==> config.mk <==
export PLATFORM = ihp-sg13g2
export DESIGN_NAME = mem_sram_arb2_flat
export DESIGN_NICKNAME = d
export VERILOG_FILES = /design/src/rtl/mem_sram_arb2_if.sv /design/src/rtl/mem_sram_arb2.sv /design/src/flat_wrapper.sv
export SDC_FILE = /design/constraint.sdc
export NUM_CORES = 1
export LEC_CHECK = 0
export BUFFER_PORTS_ARGS = -buffer_cell sg13g2_buf_1
export CAP_MARGIN = 30
export CORE_AREA = 18 18 138 141
export CTS_CLUSTER_DIAMETER = 50
export DETAILED_ROUTE_END_ITERATION = 6
export DIE_AREA = 0 0 156 159
export PLACE_DENSITY_LB_ADDON = 0.08
export SYNTH_ARGS = -nofsm -noshare
export SYNTH_HDL_FRONTEND = slang
export SYNTH_SLANG_ARGS = --single-unit
==> constraint.sdc <==
create_clock -name g_clk -period 1 [get_ports g_clk]
set_input_delay 0.05 -clock g_clk [delete_from_list [all_inputs] [get_ports g_clk]]
set_output_delay 0.05 -clock g_clk [all_outputs]
set_load 0.03 [all_outputs]
==> src/rtl/mem_sram_arb2_if.sv <==
// Requester-side bus of mem_sram_arb2: request and payload toward the arbiter,
// grant and routed response back to the requester.
interface mem_sram_arb2_if #(
    parameter int WIDTH = 64,
    parameter int AW    = 10
);
    logic               req;
    logic               gnt;
    logic [AW-1:0]      addr;
    logic [WIDTH/8-1:0] wstrb;
    logic [WIDTH-1:0]   wdata;
    logic               rsp;
    logic [WIDTH-1:0]   rdata;
    logic               err;

    modport master (
        output req, addr, wstrb, wdata,
        input  gnt, rsp, rdata, err
    );

    modport slave (
        input  req, addr, wstrb, wdata,
        output gnt, rsp, rdata, err
    );
endinterface

==> src/rtl/mem_sram_arb2.sv <==
// Two-port arbiter in front of a single-port word memory with 1-cycle read latency.
// Port 0 is instruction fetch, port 1 is load/store; one access per cycle, responses routed back by id.
module mem_sram_arb2 #(
    parameter int  WIDTH    = 64,
    parameter int  DEPTH    = 1024,
    parameter int  MODE     = 0,
    parameter int  MAX_WAIT = 4,
    localparam int AW       = $clog2(DEPTH),
    localparam int SW       = WIDTH / 8
) (
    input  logic             g_clk,
    input  logic             g_resetn,
    mem_sram_arb2_if.slave   p0,
    mem_sram_arb2_if.slave   p1,
    output logic             mem_cen,
    output logic [SW-1:0]    mem_wstrb,
    output logic [AW-1:0]    mem_addr,
    output logic [WIDTH-1:0] mem_wdata,
    input  logic [WIDTH-1:0] mem_rdata,
    input  logic             mem_err
);
    localparam int             WCW      = (MAX_WAIT < 1) ? 1 : $clog2(MAX_WAIT + 1);
    localparam logic [WCW-1:0] WAIT_LIM = WCW'(MAX_WAIT);

    logic           last_q,     last_d;
    logic           rsp_v_q,    rsp_v_d;
    logic           rsp_id_q,   rsp_id_d;
    logic [WCW-1:0] wait_cnt_q, wait_cnt_d;
    logic           gnt0;
    logic           gnt1;

    always_ff @(posedge g_clk) begin
        if (!g_resetn) begin
            last_q     <= 1'b1;
            rsp_v_q    <= 1'b0;
            rsp_id_q   <= 1'b0;
            wait_cnt_q <= '0;
        end else begin
            last_q     <= last_d;
            rsp_v_q    <= rsp_v_d;
            rsp_id_q   <= rsp_id_d;
            wait_cnt_q <= wait_cnt_d;
        end
    end

    // Grant decision; nothing is granted while reset is asserted.
    always_comb begin
        gnt0 = 1'b0;
        gnt1 = 1'b0;
        if (g_resetn) begin
            if (p0.req && p1.req) begin
                if (MODE == 0) begin
                    gnt0 = last_q;
                    gnt1 = !last_q;
                end else begin
                    gnt1 = (wait_cnt_q == WAIT_LIM);
                    gnt0 = !gnt1;
                end
            end else begin
                gnt0 = p0.req;
                gnt1 = p1.req;
            end
        end
    end

    always_comb begin
        last_d     = last_q;
        rsp_v_d    = gnt0 | gnt1;
        rsp_id_d   = gnt1;
        wait_cnt_d = wait_cnt_q;
        if (gnt0 | gnt1) begin
            last_d = gnt1;
        end
        if (!p1.req || gnt1) begin
            wait_cnt_d = '0;
        end else if (wait_cnt_q != WAIT_LIM) begin
            wait_cnt_d = wait_cnt_q + WCW'(1);
        end
    end

    always_comb begin
        mem_cen   = gnt0 | gnt1;
        mem_addr  = gnt1 ? p1.addr  : p0.addr;
        mem_wdata = gnt1 ? p1.wdata : p0.wdata;
        mem_wstrb = '0;
        if (gnt1) begin
            mem_wstrb = p1.wstrb;
        end else if (gnt0) begin
            mem_wstrb = p0.wstrb;
        end
    end

    // Response gated by reset so an access in flight at reset never surfaces.
    assign p0.gnt   = gnt0;
    assign p1.gnt   = gnt1;
    assign p0.rsp   = g_resetn & rsp_v_q & !rsp_id_q;
    assign p1.rsp   = g_resetn & rsp_v_q & rsp_id_q;
    assign p0.rdata = mem_rdata;
    assign p1.rdata = mem_rdata;
    assign p0.err   = mem_err;
    assign p1.err   = mem_err;
endmodule

==> src/flat_wrapper.sv <==
// flat-port wrapper written by rule: the top's interface ports become plain ports
module mem_sram_arb2_flat 
#(
    parameter int  WIDTH    = 64,
    parameter int  DEPTH    = 1024,
    parameter int  MODE     = 0,
    parameter int  MAX_WAIT = 4,
    localparam int AW       = $clog2(DEPTH),
    localparam int SW       = WIDTH / 8
)
  (g_clk, g_resetn, mem_cen, mem_wstrb, mem_addr, mem_wdata, mem_rdata, mem_err, p0_req, p0_addr, p0_wstrb, p0_wdata, p0_gnt, p0_rsp, p0_rdata, p0_err, p1_req, p1_addr, p1_wstrb, p1_wdata, p1_gnt, p1_rsp, p1_rdata, p1_err);
  mem_sram_arb2_if #(.WIDTH(WIDTH), .AW((10))) p0_i ();
  mem_sram_arb2_if #(.WIDTH(WIDTH), .AW((10))) p1_i ();
  input  logic g_clk;
  input  logic g_resetn;
  output logic mem_cen;
  output logic [SW-1:0] mem_wstrb;
  output logic [AW-1:0] mem_addr;
  output logic [WIDTH-1:0] mem_wdata;
  input  logic [WIDTH-1:0] mem_rdata;
  input  logic mem_err;
  input wire logic [$bits(p0_i.req)-1:0] p0_req;
  input wire logic [$bits(p0_i.addr)-1:0] p0_addr;
  input wire logic [$bits(p0_i.wstrb)-1:0] p0_wstrb;
  input wire logic [$bits(p0_i.wdata)-1:0] p0_wdata;
  output wire logic [$bits(p0_i.gnt)-1:0] p0_gnt;
  output wire logic [$bits(p0_i.rsp)-1:0] p0_rsp;
  output wire logic [$bits(p0_i.rdata)-1:0] p0_rdata;
  output wire logic [$bits(p0_i.err)-1:0] p0_err;
  input wire logic [$bits(p1_i.req)-1:0] p1_req;
  input wire logic [$bits(p1_i.addr)-1:0] p1_addr;
  input wire logic [$bits(p1_i.wstrb)-1:0] p1_wstrb;
  input wire logic [$bits(p1_i.wdata)-1:0] p1_wdata;
  output wire logic [$bits(p1_i.gnt)-1:0] p1_gnt;
  output wire logic [$bits(p1_i.rsp)-1:0] p1_rsp;
  output wire logic [$bits(p1_i.rdata)-1:0] p1_rdata;
  output wire logic [$bits(p1_i.err)-1:0] p1_err;
  assign p0_i.req = p0_req;
  assign p0_i.addr = p0_addr;
  assign p0_i.wstrb = p0_wstrb;
  assign p0_i.wdata = p0_wdata;
  assign p0_gnt = p0_i.gnt;
  assign p0_rsp = p0_i.rsp;
  assign p0_rdata = p0_i.rdata;
  assign p0_err = p0_i.err;
  assign p1_i.req = p1_req;
  assign p1_i.addr = p1_addr;
  assign p1_i.wstrb = p1_wstrb;
  assign p1_i.wdata = p1_wdata;
  assign p1_gnt = p1_i.gnt;
  assign p1_rsp = p1_i.rsp;
  assign p1_rdata = p1_i.rdata;
  assign p1_err = p1_i.err;
  mem_sram_arb2 #(.WIDTH(WIDTH), .DEPTH(DEPTH), .MODE(MODE), .MAX_WAIT(MAX_WAIT)) u_core (.g_clk(g_clk), .g_resetn(g_resetn), .p0(p0_i), .p1(p1_i), .mem_cen(mem_cen), .mem_wstrb(mem_wstrb), .mem_addr(mem_addr), .mem_wdata(mem_wdata), .mem_rdata(mem_rdata), .mem_err(mem_err));
endmodule
Yosys cells after proc, flatten, opt, wreduce, memory -nomap -nowiden
Index checks and enable logic that the tools add are counted.
{"block": "word_totals", "reg_bits": 3, "output_inout_bits": 217, "elab_cells": 18}
{"block": "classes", "muxes": 8, "bitwise_logic": 4, "n_reduce_logical": 3}
{"op": "64-bit two-way mux", "n": 1}
{"op": "8-bit two-way mux", "n": 2}
{"op": "10-bit two-way mux", "n": 1}
{"op": "1-bit two-way mux", "n": 4}
{"op": "1-bit AND", "n": 3}
{"op": "1-bit logical NOT", "n": 2}
{"op": "1-bit logical AND", "n": 1}
{"op": "1-bit bitwise OR", "n": 1}

Depth between registers and ports, before layout
Gate-level depths: netlist of run 1.
{"block": "depth", "ltp_word": 5, "mapped_depth": 6}

Least setup slack after synthesis of run 1
Ideal clock, no wire load.
{"block": "synth_timing", "path_type": "register to output", "from": "register u_core.last_q", "to": "output mem_wdata[13]", "t_arrival_ns": 0.809, "t_required_ns": 0.950, "slack_ns": 0.141, "path_stages_with_launch": 7, "path_buffers": 3, "cell_sequence": "dfrbpq_1 -> nand2_2 -> and3_1 -> buf_8 -> buf_16 -> buf_16 -> mux2_1"}
{"block": "synth_via", "elab_chain_cells": 4}
{"element": "start: declaration", "line": "mem_sram_arb2.sv:25", "rtl": "logic last_q, last_d;"}
{"element": "start signal: assignment", "line": "mem_sram_arb2.sv:39", "rtl": "last_q <= last_d;"}
{"element": "1-bit logical NOT", "line": "mem_sram_arb2.sv:54", "rtl": "gnt1 = !last_q;"}
{"element": "1-bit two-way mux", "line": "mem_sram_arb2.sv:51", "rtl": "if (p0.req && p1.req) begin"}
{"element": "1-bit two-way mux", "line": "mem_sram_arb2.sv:50", "rtl": "if (g_resetn) begin"}
{"element": "64-bit two-way mux", "line": "mem_sram_arb2.sv:84", "rtl": "mem_wdata = gnt1 ? p1.wdata : p0.wdata;"}
{"element": "end: declaration", "line": "flat_wrapper.sv:19", "rtl": "output logic [WIDTH-1:0] mem_wdata;"}
Every way passes these cells.

Worst setup path after layout of run 1
{"block": "layout_timing", "from": "register u_core.last_q", "to": "output mem_addr[2]"}
{"block": "layout_via", "elab_chain_cells": 4}
{"element": "1-bit logical NOT", "line": "mem_sram_arb2.sv:54"}
{"element": "1-bit two-way mux", "line": "mem_sram_arb2.sv:51"}
{"element": "1-bit two-way mux", "line": "mem_sram_arb2.sv:50"}
{"element": "10-bit two-way mux", "line": "mem_sram_arb2.sv:83", "rtl": "mem_addr = gnt1 ? p1.addr : p0.addr;"}
{"element": "end: declaration", "line": "flat_wrapper.sv:18", "rtl": "output logic [AW-1:0] mem_addr;"}
Every way passes these cells.

==> flow_results.xml, run 1 <==
<?xml version="1.0" encoding="UTF-8"?>
<metrics>
  <group name="pwr">
    <metric name="power.density_cell_area" unit="nW/µm²">283</metric>
    <metric name="ir_worst_vdd" unit="V">0.00304</metric>
    <metric name="p_seq_frac" unit="">0.125</metric>
    <metric name="report.power.total" unit="µW">1350</metric>
    <metric name="switching_share" unit="">0.395</metric>
    <metric name="comb_power_share" unit="">0.756</metric>
    <metric name="static-leakage-power" unit="µW">0.641</metric>
    <metric name="clkPwrFrac" unit="">0.118</metric>
    <metric name="switchingPower" unit="µW">535</metric>
    <metric name="internal_power_consumption" unit="µW">819</metric>
  </group>
  <group name="worst_setup_path">
    <metric name="worst_setup_path_start_kind" unit="">register</metric>
    <metric name="timing.critical_path.slowest_stage_cell" unit="">dfrbpq_2</metric>
    <metric name="critPathBufInv" unit="">3</metric>
    <metric name="worst-setup-path-type" unit="">register to primary output</metric>
    <metric name="worst_path_cell_trace" unit="">nand2_2 &gt; and3_2 &gt; buf_8 &gt; buf_8 &gt; mux2_1 &gt; buf_4</metric>
    <metric name="arrival_time_reported_for_the_critical_path_endpoint" unit="ns">0.99</metric>
    <metric name="critical_path_required" unit="ns">0.95</metric>
    <metric name="slowest_delay" unit="ns">0.18</metric>
    <metric name="path_depth" unit="">6</metric>
    <metric name="r2r_setup_slack" unit="ns">0.44</metric>
    <metric name="critPathLaunch" unit="">u_core.last_q</metric>
    <metric name="timing.rr.start" unit="">u_core.last_q</metric>
    <metric name="critPathMostFrequentCell" unit="">buf_8</metric>
    <metric name="critical_path_peak_fanout" unit="">8</metric>
    <metric name="worst_path_dominant_cell_family" unit="">buffers and inverters</metric>
    <metric name="crit-reg2reg-capture" unit="">u_core.last_q</metric>
    <metric name="worst_setup_path_endpoint" unit="">mem_addr[2]</metric>
    <metric name="reg2reg_depth" unit="">4</metric>
    <metric name="worst_setup_end_kind" unit="">primary output</metric>
  </group>
  <group name="clock_tree">
    <metric name="worst_setup_hold_path_clk_slew" unit="ns">0.03</metric>
    <metric name="worstSkewPairLatency" unit="ns">0.16</metric>
    <metric name="cts_root_buffer" unit="">buf_4</metric>
    <metric name="cts_num_sinks" unit="">3</metric>
    <metric name="cts-buffers-inserted" unit="">3</metric>
    <metric name="cts.htree.levels" unit="">1</metric>
    <metric name="cts_buffer_depth" unit="">2</metric>
    <metric name="cts_tree" unit="">built</metric>
  </group>
  <group name="finish">
    <metric name="fillerInstances" unit="">985</metric>
    <metric name="layout.cells.non_filler" unit="">403</metric>
    <metric name="multi_input_combinational_cell_area" unit="µm²">1670</metric>
    <metric name="num-nets-final" unit="">637</metric>
    <metric name="antenna_cells" unit="">0</metric>
    <metric name="post_route_cells_drive_above_1_share" unit="">0.256</metric>
    <metric name="area_growth" unit="%">51.3</metric>
    <metric name="area.sequential" unit="µm²">149</metric>
  </group>
  <group name="grt">
    <metric name="grt.metal3_usage" unit="">0.140</metric>
    <metric name="grt_start_max_net_pins" unit="">9</metric>
    <metric name="most_heavily_used_metal_layer_in_global_routing" unit="">Metal2</metric>
    <metric name="number_of_global_route_vias_before_repair" unit="">2343</metric>
    <metric name="first_pass_grt_wire_length" unit="mm">19.1</metric>
    <metric name="number_of_antenna_violations_at_the_first_check_in_global_routing" unit="">0</metric>
    <metric name="grt_util_all_layers" unit="">0.0708</metric>
    <metric name="global_route_metal2_utilization" unit="">0.141</metric>
    <metric name="metal4_usage" unit="">0.00216</metric>
    <metric name="gr-total-overflow" unit="">0</metric>
  </group>
  <group name="synthesis">
    <metric name="proportion_of_synthesized_chip_area_in_sequential_cells" unit="">0.0464</metric>
    <metric name="yosysWarningCount" unit="">1</metric>
    <metric name="synth_cell_types" unit="">15</metric>
    <metric name="synth_area" unit="µm²">3170</metric>
    <metric name="postSynthAreaPerCell" unit="µm²">12.1</metric>
    <metric name="synth.ff_latch_count" unit="">3</metric>
    <metric name="syn-instance-count" unit="">261</metric>
  </group>
  <group name="die">
    <metric name="io-pin-count" unit="">450</metric>
    <metric name="dieWidth" unit="µm">156</metric>
    <metric name="dieArea" unit="µm²">24800</metric>
    <metric name="initial_cell_density_of_the_core" unit="">0.219</metric>
    <metric name="floorplan.die.height" unit="µm">159</metric>
    <metric name="num_rows" unit="">32</metric>
    <metric name="core_region_area" unit="µm²">14500</metric>
    <metric name="tap_cells" unit="">0</metric>
  </group>
  <group name="sta">
    <metric name="max-slew-margin-rel" unit="">0.940</metric>
    <metric name="worst_pin_slew" unit="ns">0.149</metric>
    <metric name="final.period_utilization" unit="">1.04</metric>
    <metric name="hold_viol" unit="">0</metric>
    <metric name="clock-skew-final" unit="ns">0.0000188</metric>
    <metric name="worst_slack" unit="ns">-0.0383</metric>
    <metric name="timing.final.crit_period" unit="ns">1.04</metric>
    <metric name="timing.final.setup_violations" unit="">72</metric>
    <metric name="final-max-slew-violation-count" unit="">0</metric>
    <metric name="fanout_violations" unit="">0</metric>
    <metric name="grt_setup_unrepaired" unit="">true</metric>
    <metric name="max_clock_freq" unit="MHz">963</metric>
  </group>
  <group name="worst_hold_path">
    <metric name="min-delay-path-class" unit="">input pin to primary output</metric>
  </group>
  <group name="place">
    <metric name="placer_congestion_estimate" unit="">0.651</metric>
    <metric name="numPlacedInstances" unit="">398</metric>
    <metric name="place_hpwl" unit="mm">12.5</metric>
    <metric name="portBuffers" unit="">254</metric>
  </group>
  <group name="drt">
    <metric name="route.antenna.remaining_nets" unit="">0</metric>
    <metric name="drt_iter0_drc" unit="">90</metric>
    <metric name="drc" unit="">0</metric>
    <metric name="totalWireLength" unit="mm">13.9</metric>
    <metric name="num_vias" unit="">2059</metric>
    <metric name="wl_per_cell" unit="µm">34.4</metric>
    <metric name="drt_pre_antenna_iters" unit="">4</metric>
    <metric name="avg_vias_per_cell" unit="">5.11</metric>
  </group>
  <group name="outcome">
    <metric name="violations_in_the_final_reports" unit="">setup timing</metric>
    <metric name="outcome" unit="">finished with violations</metric>
  </group>
  <group name="job">
    <metric name="max-cap-violations" unit="">0</metric>
  </group>
</metrics>
[power by group through the flow]
stage	Sequential (µW)	Combinational, µW	Clock (µW)
after floorplan	170	904	0
after detailed placement	170	827	0
after global routing	171	1090	174
final	170	1020	160
after CTS	169	1000	162
after global placement	170	832	0
[metal layers]
| layer | wire [µm] | vias up |
|---|---|---|
| Metal1 | - | 1026 |
| Metal4 | 102 | 0 |
| Metal3 | 7450 | 26 |
| Metal5 | 0 | - |
| Metal2 | 6300 | 1007 |
[final cells by class]
type / instances / share of cell area
clock buffer: 3 / 0.00908
clock inverter: 1 / 0.00114
inverter: 4 / 0.00454
multi-input combinational: 109 / 0.348
sequential: 3 / 0.0310
tie: 3 / 0.00454
timing repair buffer: 280 / 0.601
[metrics by stage]
stage          setup TNS [ns]  setup WS, ns  instance area, µm²  hold slack, ns  utilization
2_1_floorplan               0         0.141                3180           0.169            -
3_3_place_gp           -0.561       -0.0322                3980           0.100        0.275
3_5_place_dp           -0.648       -0.0405                3980           0.100        0.275
4_1_cts                 -3.06       -0.0593                4660           0.100        0.322
5_1_grt                 -6.41        -0.107                4790           0.100        0.332
6_report                -1.94       -0.0383                4790           0.100        0.332
[worst min-delay path by stage]
stage,cells after the start,startpoint,slack [ns],to
2_1_floorplan,2,p0_req,0.17,u_core.rsp_v_q
3_3_place_gp,0,mem_rdata[16],0.10,p0_rdata[16]
3_5_place_dp,0,mem_rdata[16],0.10,p0_rdata[16]
4_1_cts,0,mem_rdata[16],0.10,p0_rdata[16]
5_1_grt,0,mem_rdata[44],0.10,p1_rdata[44]
6_report,0,mem_rdata[2],0.10,p0_rdata[2]
[kinds of logic (layout without fill, tap and decap cells)]
kind of cell | after synthesis | after routing | share of synthesized area
simple gates | 23 | 23 | 0.0687
compound gates | 12 | 12 | 0.0344
other cells | 1 | 3 | 0.00229
mux | 74 | 74 | 0.424
flops | 3 | 3 | 0.0464
buf+inv | 148 | 288 | 0.424
[layout by cell type (no fill, tap or decap), types with 3 or more instances in the layout]
| master | n |
|---|---|
| buf_1 | 183 |
| buf_4 | 75 |
| mux2_1 | 74 |
| buf_8 | 12 |
| o21ai_1 | 10 |
| buf_2 | 10 |
| nand2_1 | 9 |
| nand4_1 | 8 |
| inv_1 | 5 |
| buf_16 | 3 |
| tiehi | 3 |
[Yosys cell counts, drive strengths merged]
| library cell | n | area share |
|---|---|---|
| dfrbpq | 3 | 0.046 |
| nor3 | 1 | 0.0029 |
| tiehi | 1 | 0.0023 |
| mux2 | 74 | 0.42 |
| inv | 4 | 0.0069 |
| and3 | 3 | 0.012 |
| buf | 144 | 0.42 |
| a21oi | 2 | 0.0057 |
| nand4 | 8 | 0.027 |
| nor2 | 1 | 0.0023 |
| nand2 | 10 | 0.024 |
| o21ai | 10 | 0.029 |
[sequential cells by signal, summed over array words and instances, names as in the netlist]
signal           flops
u_core.last_q        1
u_core.rsp_id_q      1
u_core.rsp_v_q       1
[repair_timing]
action / in CTS / in global routing
endpoints found under the setup margin: 82 / 82
hold buffers: 0 / 0
gates cloned: 0 / 0
gates resized for setup: 166 / 16
hold endpoints to repair: 0 / 0
pin swaps: 1 / 10
setup buffers: 0 / 1
No activity file was read; power rests on OpenSTA's default activity.
==> run 2, diff against run 1 <==
==> constraint.sdc (replaced) <==
create_clock -name g_clk -period 1 [get_ports g_clk]
set_input_delay 0.2 -clock g_clk [delete_from_list [all_inputs] [get_ports g_clk]]
set_output_delay 0.2 -clock g_clk [all_outputs]
set_load 0.03 [all_outputs]
==> flow_results.xml, run 2 (synthesis gave the netlist of run 1 again) <==
<?xml version="1.0" encoding="UTF-8"?>
<metrics>
  <group name="drt">
    <metric name="drt_pre_antenna_iters" unit="">4</metric>
    <metric name="avg_vias_per_cell" unit="">4.95</metric>
    <metric name="route.antenna.remaining_nets" unit="">0</metric>
    <metric name="metal4_length" unit="µm">63</metric>
    <metric name="metal3_length" unit="mm">7.70</metric>
    <metric name="detail_route.wirelength.metal2" unit="mm">6.01</metric>
    <metric name="drt_iter0_drc" unit="">66</metric>
    <metric name="drc" unit="">0</metric>
    <metric name="wl_per_cell" unit="µm">33.5</metric>
    <metric name="totalWireLength" unit="mm">13.8</metric>
    <metric name="num_vias" unit="">2036</metric>
  </group>
  <group name="job">
    <metric name="max-cap-violations" unit="">0</metric>
  </group>
  <group name="clock_tree">
    <metric name="cts.htree.levels" unit="">1</metric>
    <metric name="cts_root_buffer" unit="">buf_4</metric>
    <metric name="worstSkewPairLatency" unit="ns">0.15</metric>
    <metric name="cts-buffers-inserted" unit="">3</metric>
    <metric name="worst_setup_hold_path_clk_slew" unit="ns">0.03</metric>
    <metric name="cts_tree" unit="">built</metric>
    <metric name="cts_num_sinks" unit="">3</metric>
    <metric name="holdBufCountCts" unit="">0</metric>
    <metric name="cts_buffer_depth" unit="">2</metric>
  </group>
  <group name="sta">
    <metric name="final-max-slew-violation-count" unit="">0</metric>
    <metric name="grt_setup_unrepaired" unit="">true</metric>
    <metric name="hold_viol" unit="">0</metric>
    <metric name="worst_slack" unit="ns">-0.242</metric>
    <metric name="final.period_utilization" unit="">1.24</metric>
    <metric name="worst_pin_slew" unit="ns">0.138</metric>
    <metric name="max_clock_freq" unit="MHz">805</metric>
    <metric name="clock-skew-final" unit="ns">0.000205</metric>
    <metric name="timing.final.setup_violations" unit="">83</metric>
    <metric name="timing.setup.tns" unit="ns">-15.28</metric>
    <metric name="timing.final.crit_period" unit="ns">1.24</metric>
    <metric name="max-slew-margin-rel" unit="">0.945</metric>
    <metric name="fanout_violations" unit="">0</metric>
  </group>
  <group name="grt">
    <metric name="first_pass_grt_wire_length" unit="mm">19.0</metric>
    <metric name="number_of_global_route_vias_before_repair" unit="">2411</metric>
    <metric name="gr-total-overflow" unit="">0</metric>
    <metric name="grt_util_all_layers" unit="">0.0702</metric>
    <metric name="number_of_antenna_violations_at_the_first_check_in_global_routing" unit="">0</metric>
    <metric name="grt_start_max_net_pins" unit="">9</metric>
  </group>
  <group name="finish">
    <metric name="antenna_cells" unit="">0</metric>
    <metric name="post_route_cells_drive_above_1_share" unit="">0.404</metric>
    <metric name="area_growth" unit="%">64.4</metric>
    <metric name="final_cell_mix" unit="">buf_1, buf_4, mux2_2, buf_8, mux2_1</metric>
    <metric name="layout.cells.most_common" unit="">buf_1</metric>
    <metric name="num-nets-final" unit="">645</metric>
    <metric name="layout.cells.non_filler" unit="">411</metric>
    <metric name="fillerInstances" unit="">972</metric>
    <metric name="reg_top3" unit="">u_core.last_q (1), u_core.rsp_id_q (1), u_core.rsp_v_q (1)</metric>
    <metric name="postLayoutCoreUtil" unit="">0.360</metric>
  </group>
  <group name="place">
    <metric name="setup_slack_after_placement" unit="ns">-0.454</metric>
    <metric name="portBuffers" unit="">254</metric>
    <metric name="place_hpwl" unit="mm">12.5</metric>
    <metric name="numPlacedInstances" unit="">400</metric>
    <metric name="placer_congestion_estimate" unit="">0.619</metric>
  </group>
  <group name="worst_hold_path">
    <metric name="min-delay-path-class" unit="">input pin to register</metric>
    <metric name="hold_end" unit="">u_core.rsp_id_q</metric>
    <metric name="hold_depth" unit="">3</metric>
    <metric name="hold_start" unit="">p1_req</metric>
  </group>
  <group name="worst_setup_path">
    <metric name="worst_setup_path_start_kind" unit="">register</metric>
    <metric name="worst-setup-path-type" unit="">register to primary output</metric>
    <metric name="worst_setup_end_kind" unit="">primary output</metric>
    <metric name="crit-reg2reg-capture" unit="">u_core.last_q</metric>
    <metric name="timing.rr.start" unit="">u_core.last_q</metric>
    <metric name="r2r_setup_slack" unit="ns">0.30</metric>
    <metric name="critPathLaunch" unit="">u_core.last_q</metric>
    <metric name="arrival_time_reported_for_the_critical_path_endpoint" unit="ns">1.04</metric>
    <metric name="reg2reg_depth" unit="">6</metric>
    <metric name="critical_path_peak_fanout" unit="">8</metric>
    <metric name="critical_path_required" unit="ns">0.80</metric>
  </group>
  <group name="outcome">
    <metric name="violations_in_the_final_reports" unit="">setup timing</metric>
    <metric name="outcome" unit="">finished with violations</metric>
  </group>
  <group name="die">
    <metric name="num_rows" unit="">32</metric>
    <metric name="core_region_area" unit="µm²">14500</metric>
    <metric name="floorplan.die.height" unit="µm">159</metric>
    <metric name="dieWidth" unit="µm">156</metric>
    <metric name="io-pin-count" unit="">450</metric>
    <metric name="dieArea" unit="µm²">24800</metric>
    <metric name="tap_cells" unit="">0</metric>
    <metric name="initial_cell_density_of_the_core" unit="">0.219</metric>
  </group>
  <group name="pwr">
    <metric name="static-leakage-power" unit="µW">0.626</metric>
    <metric name="power.density_cell_area" unit="nW/µm²">280</metric>
    <metric name="ir_worst_vdd" unit="V">0.00813</metric>
    <metric name="report.power.total" unit="µW">1460</metric>
  </group>
</metrics>
run 2: report_power, final:
| part | switching, µW | total, µW | internal [µW] |
|---|---|---|---|
| clock network | 39.4 | 152 | 112 |
| registers | 2.16 | 170 | 168 |
| logic | 497 | 1140 | 640 |
| total | 538 | 1460 | 920 |
run 2: stage by stage:
stage | instance area, µm² | hold WS, ns
floorplan | 3270 | 0.319
global placement | 4090 | 0.400
detailed placement | 4100 | 0.400
CTS | 5150 | 0.299
global route | 5210 | 0.320
finish | 5210 | 0.309
run 2: critical path, cell delays in order (launching register included):
cell      delay (ns)
dfrbpq_2        0.18
nand2_2         0.03
and3_2          0.16
buf_8           0.10
buf_16          0.07
buf_16          0.07
mux2_2          0.18
buf_8           0.09
run 2: final cells by class:
class,instances,area (µm²),share of cell area
Tie cell,3,21.8,0.00418
Inverter,4,23.6,0.00453
Sequential cell,3,149,0.0286
Clock buffer,3,43.5,0.00836
Clock inverter,1,5.44,0.00105
Timing Repair Buffer,288,3200,0.615
Multi-Input combinational cell,109,1760,0.338
run 2: repair_timing:
action / CTS / global route
cloned: 0 / 0
setup endpoints to repair: 85 / 84
setup buffers: 7 / 2
gates resized for setup: 205 / 10
pin swaps: 6 / 5
run 2: worst max path at each step:
stage                     to  slack [ns]  cells after the start
6_report       mem_wdata[26]       -0.24                      7
5_1_grt        mem_wdata[28]       -0.30                      7
4_1_cts        mem_wdata[26]       -0.26                      7
3_5_place_dp   mem_wdata[26]       -0.45                      8
3_3_place_gp   mem_wdata[16]       -0.27                      7
2_1_floorplan  mem_wdata[13]      -0.004                      6
run 2: metal layers:
metal,global-route usage,part of all wire,vias up
Metal2,0.135,0.44,969
Metal4,0.00126,0.0046,0
Metal5,0,0,-
Metal1,-,-,1042
Metal3,0.143,0.56,25
==> run 3, diff against run 2 <==
--- a/config.mk
+++ b/config.mk
@@ -5,12 +5,13 @@
 export SDC_FILE = /design/constraint.sdc
 export NUM_CORES = 1
 export LEC_CHECK = 0
+export ABC_AREA = 1
 export BUFFER_PORTS_ARGS = -buffer_cell sg13g2_buf_1
 export CAP_MARGIN = 30
-export CORE_AREA = 18 18 138 141
+export CORE_AREA = 18 18 136 139
 export CTS_CLUSTER_DIAMETER = 50
 export DETAILED_ROUTE_END_ITERATION = 6
-export DIE_AREA = 0 0 156 159
+export DIE_AREA = 0 0 154 157
 export PLACE_DENSITY_LB_ADDON = 0.08
 export SYNTH_ARGS = -nofsm -noshare
 export SYNTH_HDL_FRONTEND = slang
==> flow_results.xml, run 3 <==
<?xml version="1.0" encoding="UTF-8"?>
<metrics>
  <group name="outcome">
    <metric name="outcome" unit="">finished with violations</metric>
    <metric name="violations_in_the_final_reports" unit="">setup timing</metric>
  </group>
  <group name="synthesis">
    <metric name="netlist_top_cells_area" unit="">nand2_1, buf_1, nand3_1</metric>
    <metric name="postSynthAreaPerCell" unit="µm²">8.03</metric>
    <metric name="postSynth.topFlopCell" unit="">dfrbpq_1</metric>
    <metric name="syn-instance-count" unit="">424</metric>
    <metric name="synth_most_common_cell" unit="">nand2_1</metric>
    <metric name="multiplexer_fraction_of_the_synthesized_cell_area" unit="">0</metric>
    <metric name="proportion_of_synthesized_chip_area_in_sequential_cells" unit="">0.0432</metric>
    <metric name="proportion_of_netlist_area_held_by_the_largest_area_contributor" unit="">0.345</metric>
    <metric name="post-synth-top-area-cell" unit="">nand2_1</metric>
    <metric name="synth_common_cells" unit="">nand2_1, buf_1, nand3_1</metric>
    <metric name="synth_comb_area_leader" unit="">simple AND/OR/NAND/NOR gates</metric>
    <metric name="synthXorXnorAreaFrac" unit="">0</metric>
    <metric name="yosysWarningCount" unit="">1</metric>
    <metric name="synth.ff_latch_count" unit="">3</metric>
    <metric name="synth_compound_gate_area_share" unit="">0.00267</metric>
    <metric name="synth_area" unit="µm²">3400</metric>
    <metric name="synth_cell_types" unit="">13</metric>
    <metric name="synthSimpleGateAreaFrac" unit="">0.602</metric>
  </group>
  <group name="pwr">
    <metric name="switchingPower" unit="µW">786</metric>
    <metric name="static-leakage-power" unit="µW">0.498</metric>
    <metric name="power.density_cell_area" unit="nW/µm²">272</metric>
    <metric name="p_seq_frac" unit="">0.085</metric>
    <metric name="clkPwrFrac" unit="">0.076</metric>
    <metric name="report.power.total" unit="µW">2010</metric>
    <metric name="ir_worst_vdd" unit="V">0.00574</metric>
    <metric name="switching_share" unit="">0.392</metric>
    <metric name="comb_power_share" unit="">0.838</metric>
    <metric name="internal_power_consumption" unit="µW">1220</metric>
  </group>
  <group name="drt">
    <metric name="drc" unit="">0</metric>
    <metric name="avg_vias_per_cell" unit="">4.92</metric>
    <metric name="drt_pre_antenna_iters" unit="">4</metric>
    <metric name="drt_iter0_drc" unit="">95</metric>
    <metric name="num_vias" unit="">2964</metric>
    <metric name="wl_per_cell" unit="µm">26.7</metric>
    <metric name="totalWireLength" unit="mm">16.1</metric>
    <metric name="route.antenna.remaining_nets" unit="">0</metric>
  </group>
  <group name="worst_setup_path">
    <metric name="worst_setup_path_start_kind" unit="">register</metric>
    <metric name="worst_setup_end_kind" unit="">primary output</metric>
    <metric name="critical_path_peak_fanout" unit="">8</metric>
    <metric name="reg2reg_depth" unit="">7</metric>
    <metric name="arrival_time_reported_for_the_critical_path_endpoint" unit="ns">0.94</metric>
    <metric name="path_depth" unit="">7</metric>
    <metric name="timing.critical_path.slowest_stage_cell" unit="">dfrbpq_2</metric>
    <metric name="critPathBufInv" unit="">3</metric>
    <metric name="slowest_delay" unit="ns">0.19</metric>
    <metric name="worst-setup-path-type" unit="">register to primary output</metric>
    <metric name="r2r_setup_slack" unit="ns">0.25</metric>
    <metric name="worst_path_dominant_cell_family" unit="">buffers and inverters</metric>
    <metric name="worst_path_cell_trace" unit="">nand2_2 &gt; nand2_2 &gt; buf_8 &gt; buf_16 &gt; nand2_1 &gt; nand2_1 &gt; buf_4</metric>
    <metric name="critical_path_required" unit="ns">0.80</metric>
  </group>
  <group name="worst_hold_path">
    <metric name="hold_depth" unit="">4</metric>
    <metric name="min-delay-path-class" unit="">input pin to register</metric>
  </group>
  <group name="clock_tree">
    <metric name="cts-buffers-inserted" unit="">3</metric>
    <metric name="cts_tree" unit="">built</metric>
    <metric name="cts_root_buffer" unit="">buf_4</metric>
    <metric name="cts.htree.levels" unit="">1</metric>
    <metric name="holdBufCountCts" unit="">0</metric>
    <metric name="cts_buffer_depth" unit="">2</metric>
    <metric name="worst_setup_hold_path_clk_slew" unit="ns">0.03</metric>
    <metric name="cts_num_sinks" unit="">3</metric>
    <metric name="worstSkewPairLatency" unit="ns">0.15</metric>
  </group>
  <group name="place">
    <metric name="setup_slack_after_placement" unit="ns">-0.258</metric>
    <metric name="place_hpwl" unit="mm">13.4</metric>
    <metric name="portBuffers" unit="">254</metric>
    <metric name="placer_congestion_estimate" unit="">0.582</metric>
    <metric name="numPlacedInstances" unit="">584</metric>
  </group>
  <group name="sta">
    <metric name="worst_pin_slew" unit="ns">0.141</metric>
    <metric name="clock-skew-final" unit="ns">0.000533</metric>
    <metric name="timing.final.setup_violations" unit="">83</metric>
    <metric name="final.period_utilization" unit="">1.14</metric>
    <metric name="max_clock_freq" unit="MHz">876</metric>
    <metric name="timing.setup.tns" unit="ns">-9.21</metric>
    <metric name="hold_viol" unit="">0</metric>
    <metric name="timing.final.crit_period" unit="ns">1.14</metric>
    <metric name="grt_setup_unrepaired" unit="">true</metric>
    <metric name="fanout_violations" unit="">0</metric>
    <metric name="final-max-slew-violation-count" unit="">0</metric>
    <metric name="max-slew-margin-rel" unit="">0.944</metric>
    <metric name="worst_slack" unit="ns">-0.142</metric>
  </group>
  <group name="grt">
    <metric name="gr-total-overflow" unit="">0</metric>
    <metric name="number_of_global_route_vias_before_repair" unit="">3166</metric>
    <metric name="first_pass_grt_wire_length" unit="mm">23.0</metric>
    <metric name="number_of_antenna_violations_at_the_first_check_in_global_routing" unit="">0</metric>
    <metric name="grt_start_max_net_pins" unit="">9</metric>
    <metric name="grt_util_all_layers" unit="">0.0842</metric>
  </group>
  <group name="finish">
    <metric name="layout.cells.non_filler" unit="">603</metric>
    <metric name="num-nets-final" unit="">837</metric>
    <metric name="layout.cells.most_common" unit="">buf_1</metric>
    <metric name="reg_top3" unit="">u_core.last_q (1), u_core.rsp_id_q (1), u_core.rsp_v_q (1)</metric>
    <metric name="area_growth" unit="%">117</metric>
    <metric name="post_route_cells_drive_above_1_share" unit="">0.436</metric>
    <metric name="final_cell_mix" unit="">buf_1, nand2_2, buf_8, nand3_1, nand2_1</metric>
    <metric name="antenna_cells" unit="">0</metric>
  </group>
  <group name="die">
    <metric name="num_rows" unit="">31</metric>
    <metric name="floorplan.die.height" unit="µm">157</metric>
    <metric name="tap_cells" unit="">0</metric>
    <metric name="io-pin-count" unit="">450</metric>
    <metric name="core_region_area" unit="µm²">13800</metric>
    <metric name="dieArea" unit="µm²">24200</metric>
    <metric name="initial_cell_density_of_the_core" unit="">0.247</metric>
    <metric name="dieWidth" unit="µm">154</metric>
  </group>
  <group name="job">
    <metric name="max-cap-violations" unit="">0</metric>
  </group>
</metrics>
==> run 3: changes by cell type after synthesis, moves of 8 or more <==
cell	change
o21ai_1	-10
nand2_1	+153
buf_2	+14
nand4_1	-8
nand3_1	+91
mux2_1	-74
==> run 3: timing repair <==
item,in CTS,in global routing
pin swaps,47,34
setup buffers,7,10
gates resized for setup,336,73
setup endpoints to repair,83,84
==> run 3: worst min-delay path, cell delays in order <==
cell	delay, ns
buf_2	0.06
nand2_2	0.05
buf_1	0.08
nand2_1	0.04
==> run 3: cell families (layout without fill, tap and decap cells) <==
logic type | after synthesis | in the layout
flops | 3 | 3
compound gates | 1 | 1
other cells | 1 | 3
buf+inv | 161 | 338
simple gates | 258 | 258
==> run 3: path summary, 6_finish.rpt <==
kind | from | endpoint
min reg2reg | u_core.last_q | u_core.last_q
max reg2reg | u_core.last_q | u_core.last_q
min | g_resetn | u_core.rsp_v_q
max | u_core.last_q | mem_wdata[42]
==> run 3: final cells by class <==
class / count / area [µm²]
Clock buffer: 3 / 43.5
Clock inverter: 1 / 5.44
Fill cell: 795 / 6410
Inverter: 5 / 41.7
Multi-Input combinational cell: 259 / 2490
Sequential cell: 3 / 149
Tie cell: 3 / 21.8
Timing Repair Buffer: 329 / 4620
==> run 3: through the flow <==
stage	area [µm²]	hold WS (ns)	util
2_1_floorplan	3420	0.285	-
3_3_place_gp	4750	0.400	0.345
3_5_place_dp	4750	0.392	0.345
4_1_cts	6790	0.320	0.493
5_1_grt	7370	0.336	0.535
6_report	7370	0.313	0.535
==> run 3: metal layers <==
metal,GRT usage,wire length [µm],part of all wire
Metal3,0.132,7030,0.44
Metal4,0.00447,273,0.017
Metal2,0.211,8820,0.55
Metal5,0,0,0
==> run 3: power by group through the flow <==
stage          Clock (µW)  Combinational, µW  Sequential [µW]
6_report              153               1680              171
5_1_grt               166               1780              171
4_1_cts               155               1530              170
3_5_place_dp            0                948              171
3_3_place_gp            0                948              171
2_1_floorplan           0                873              171
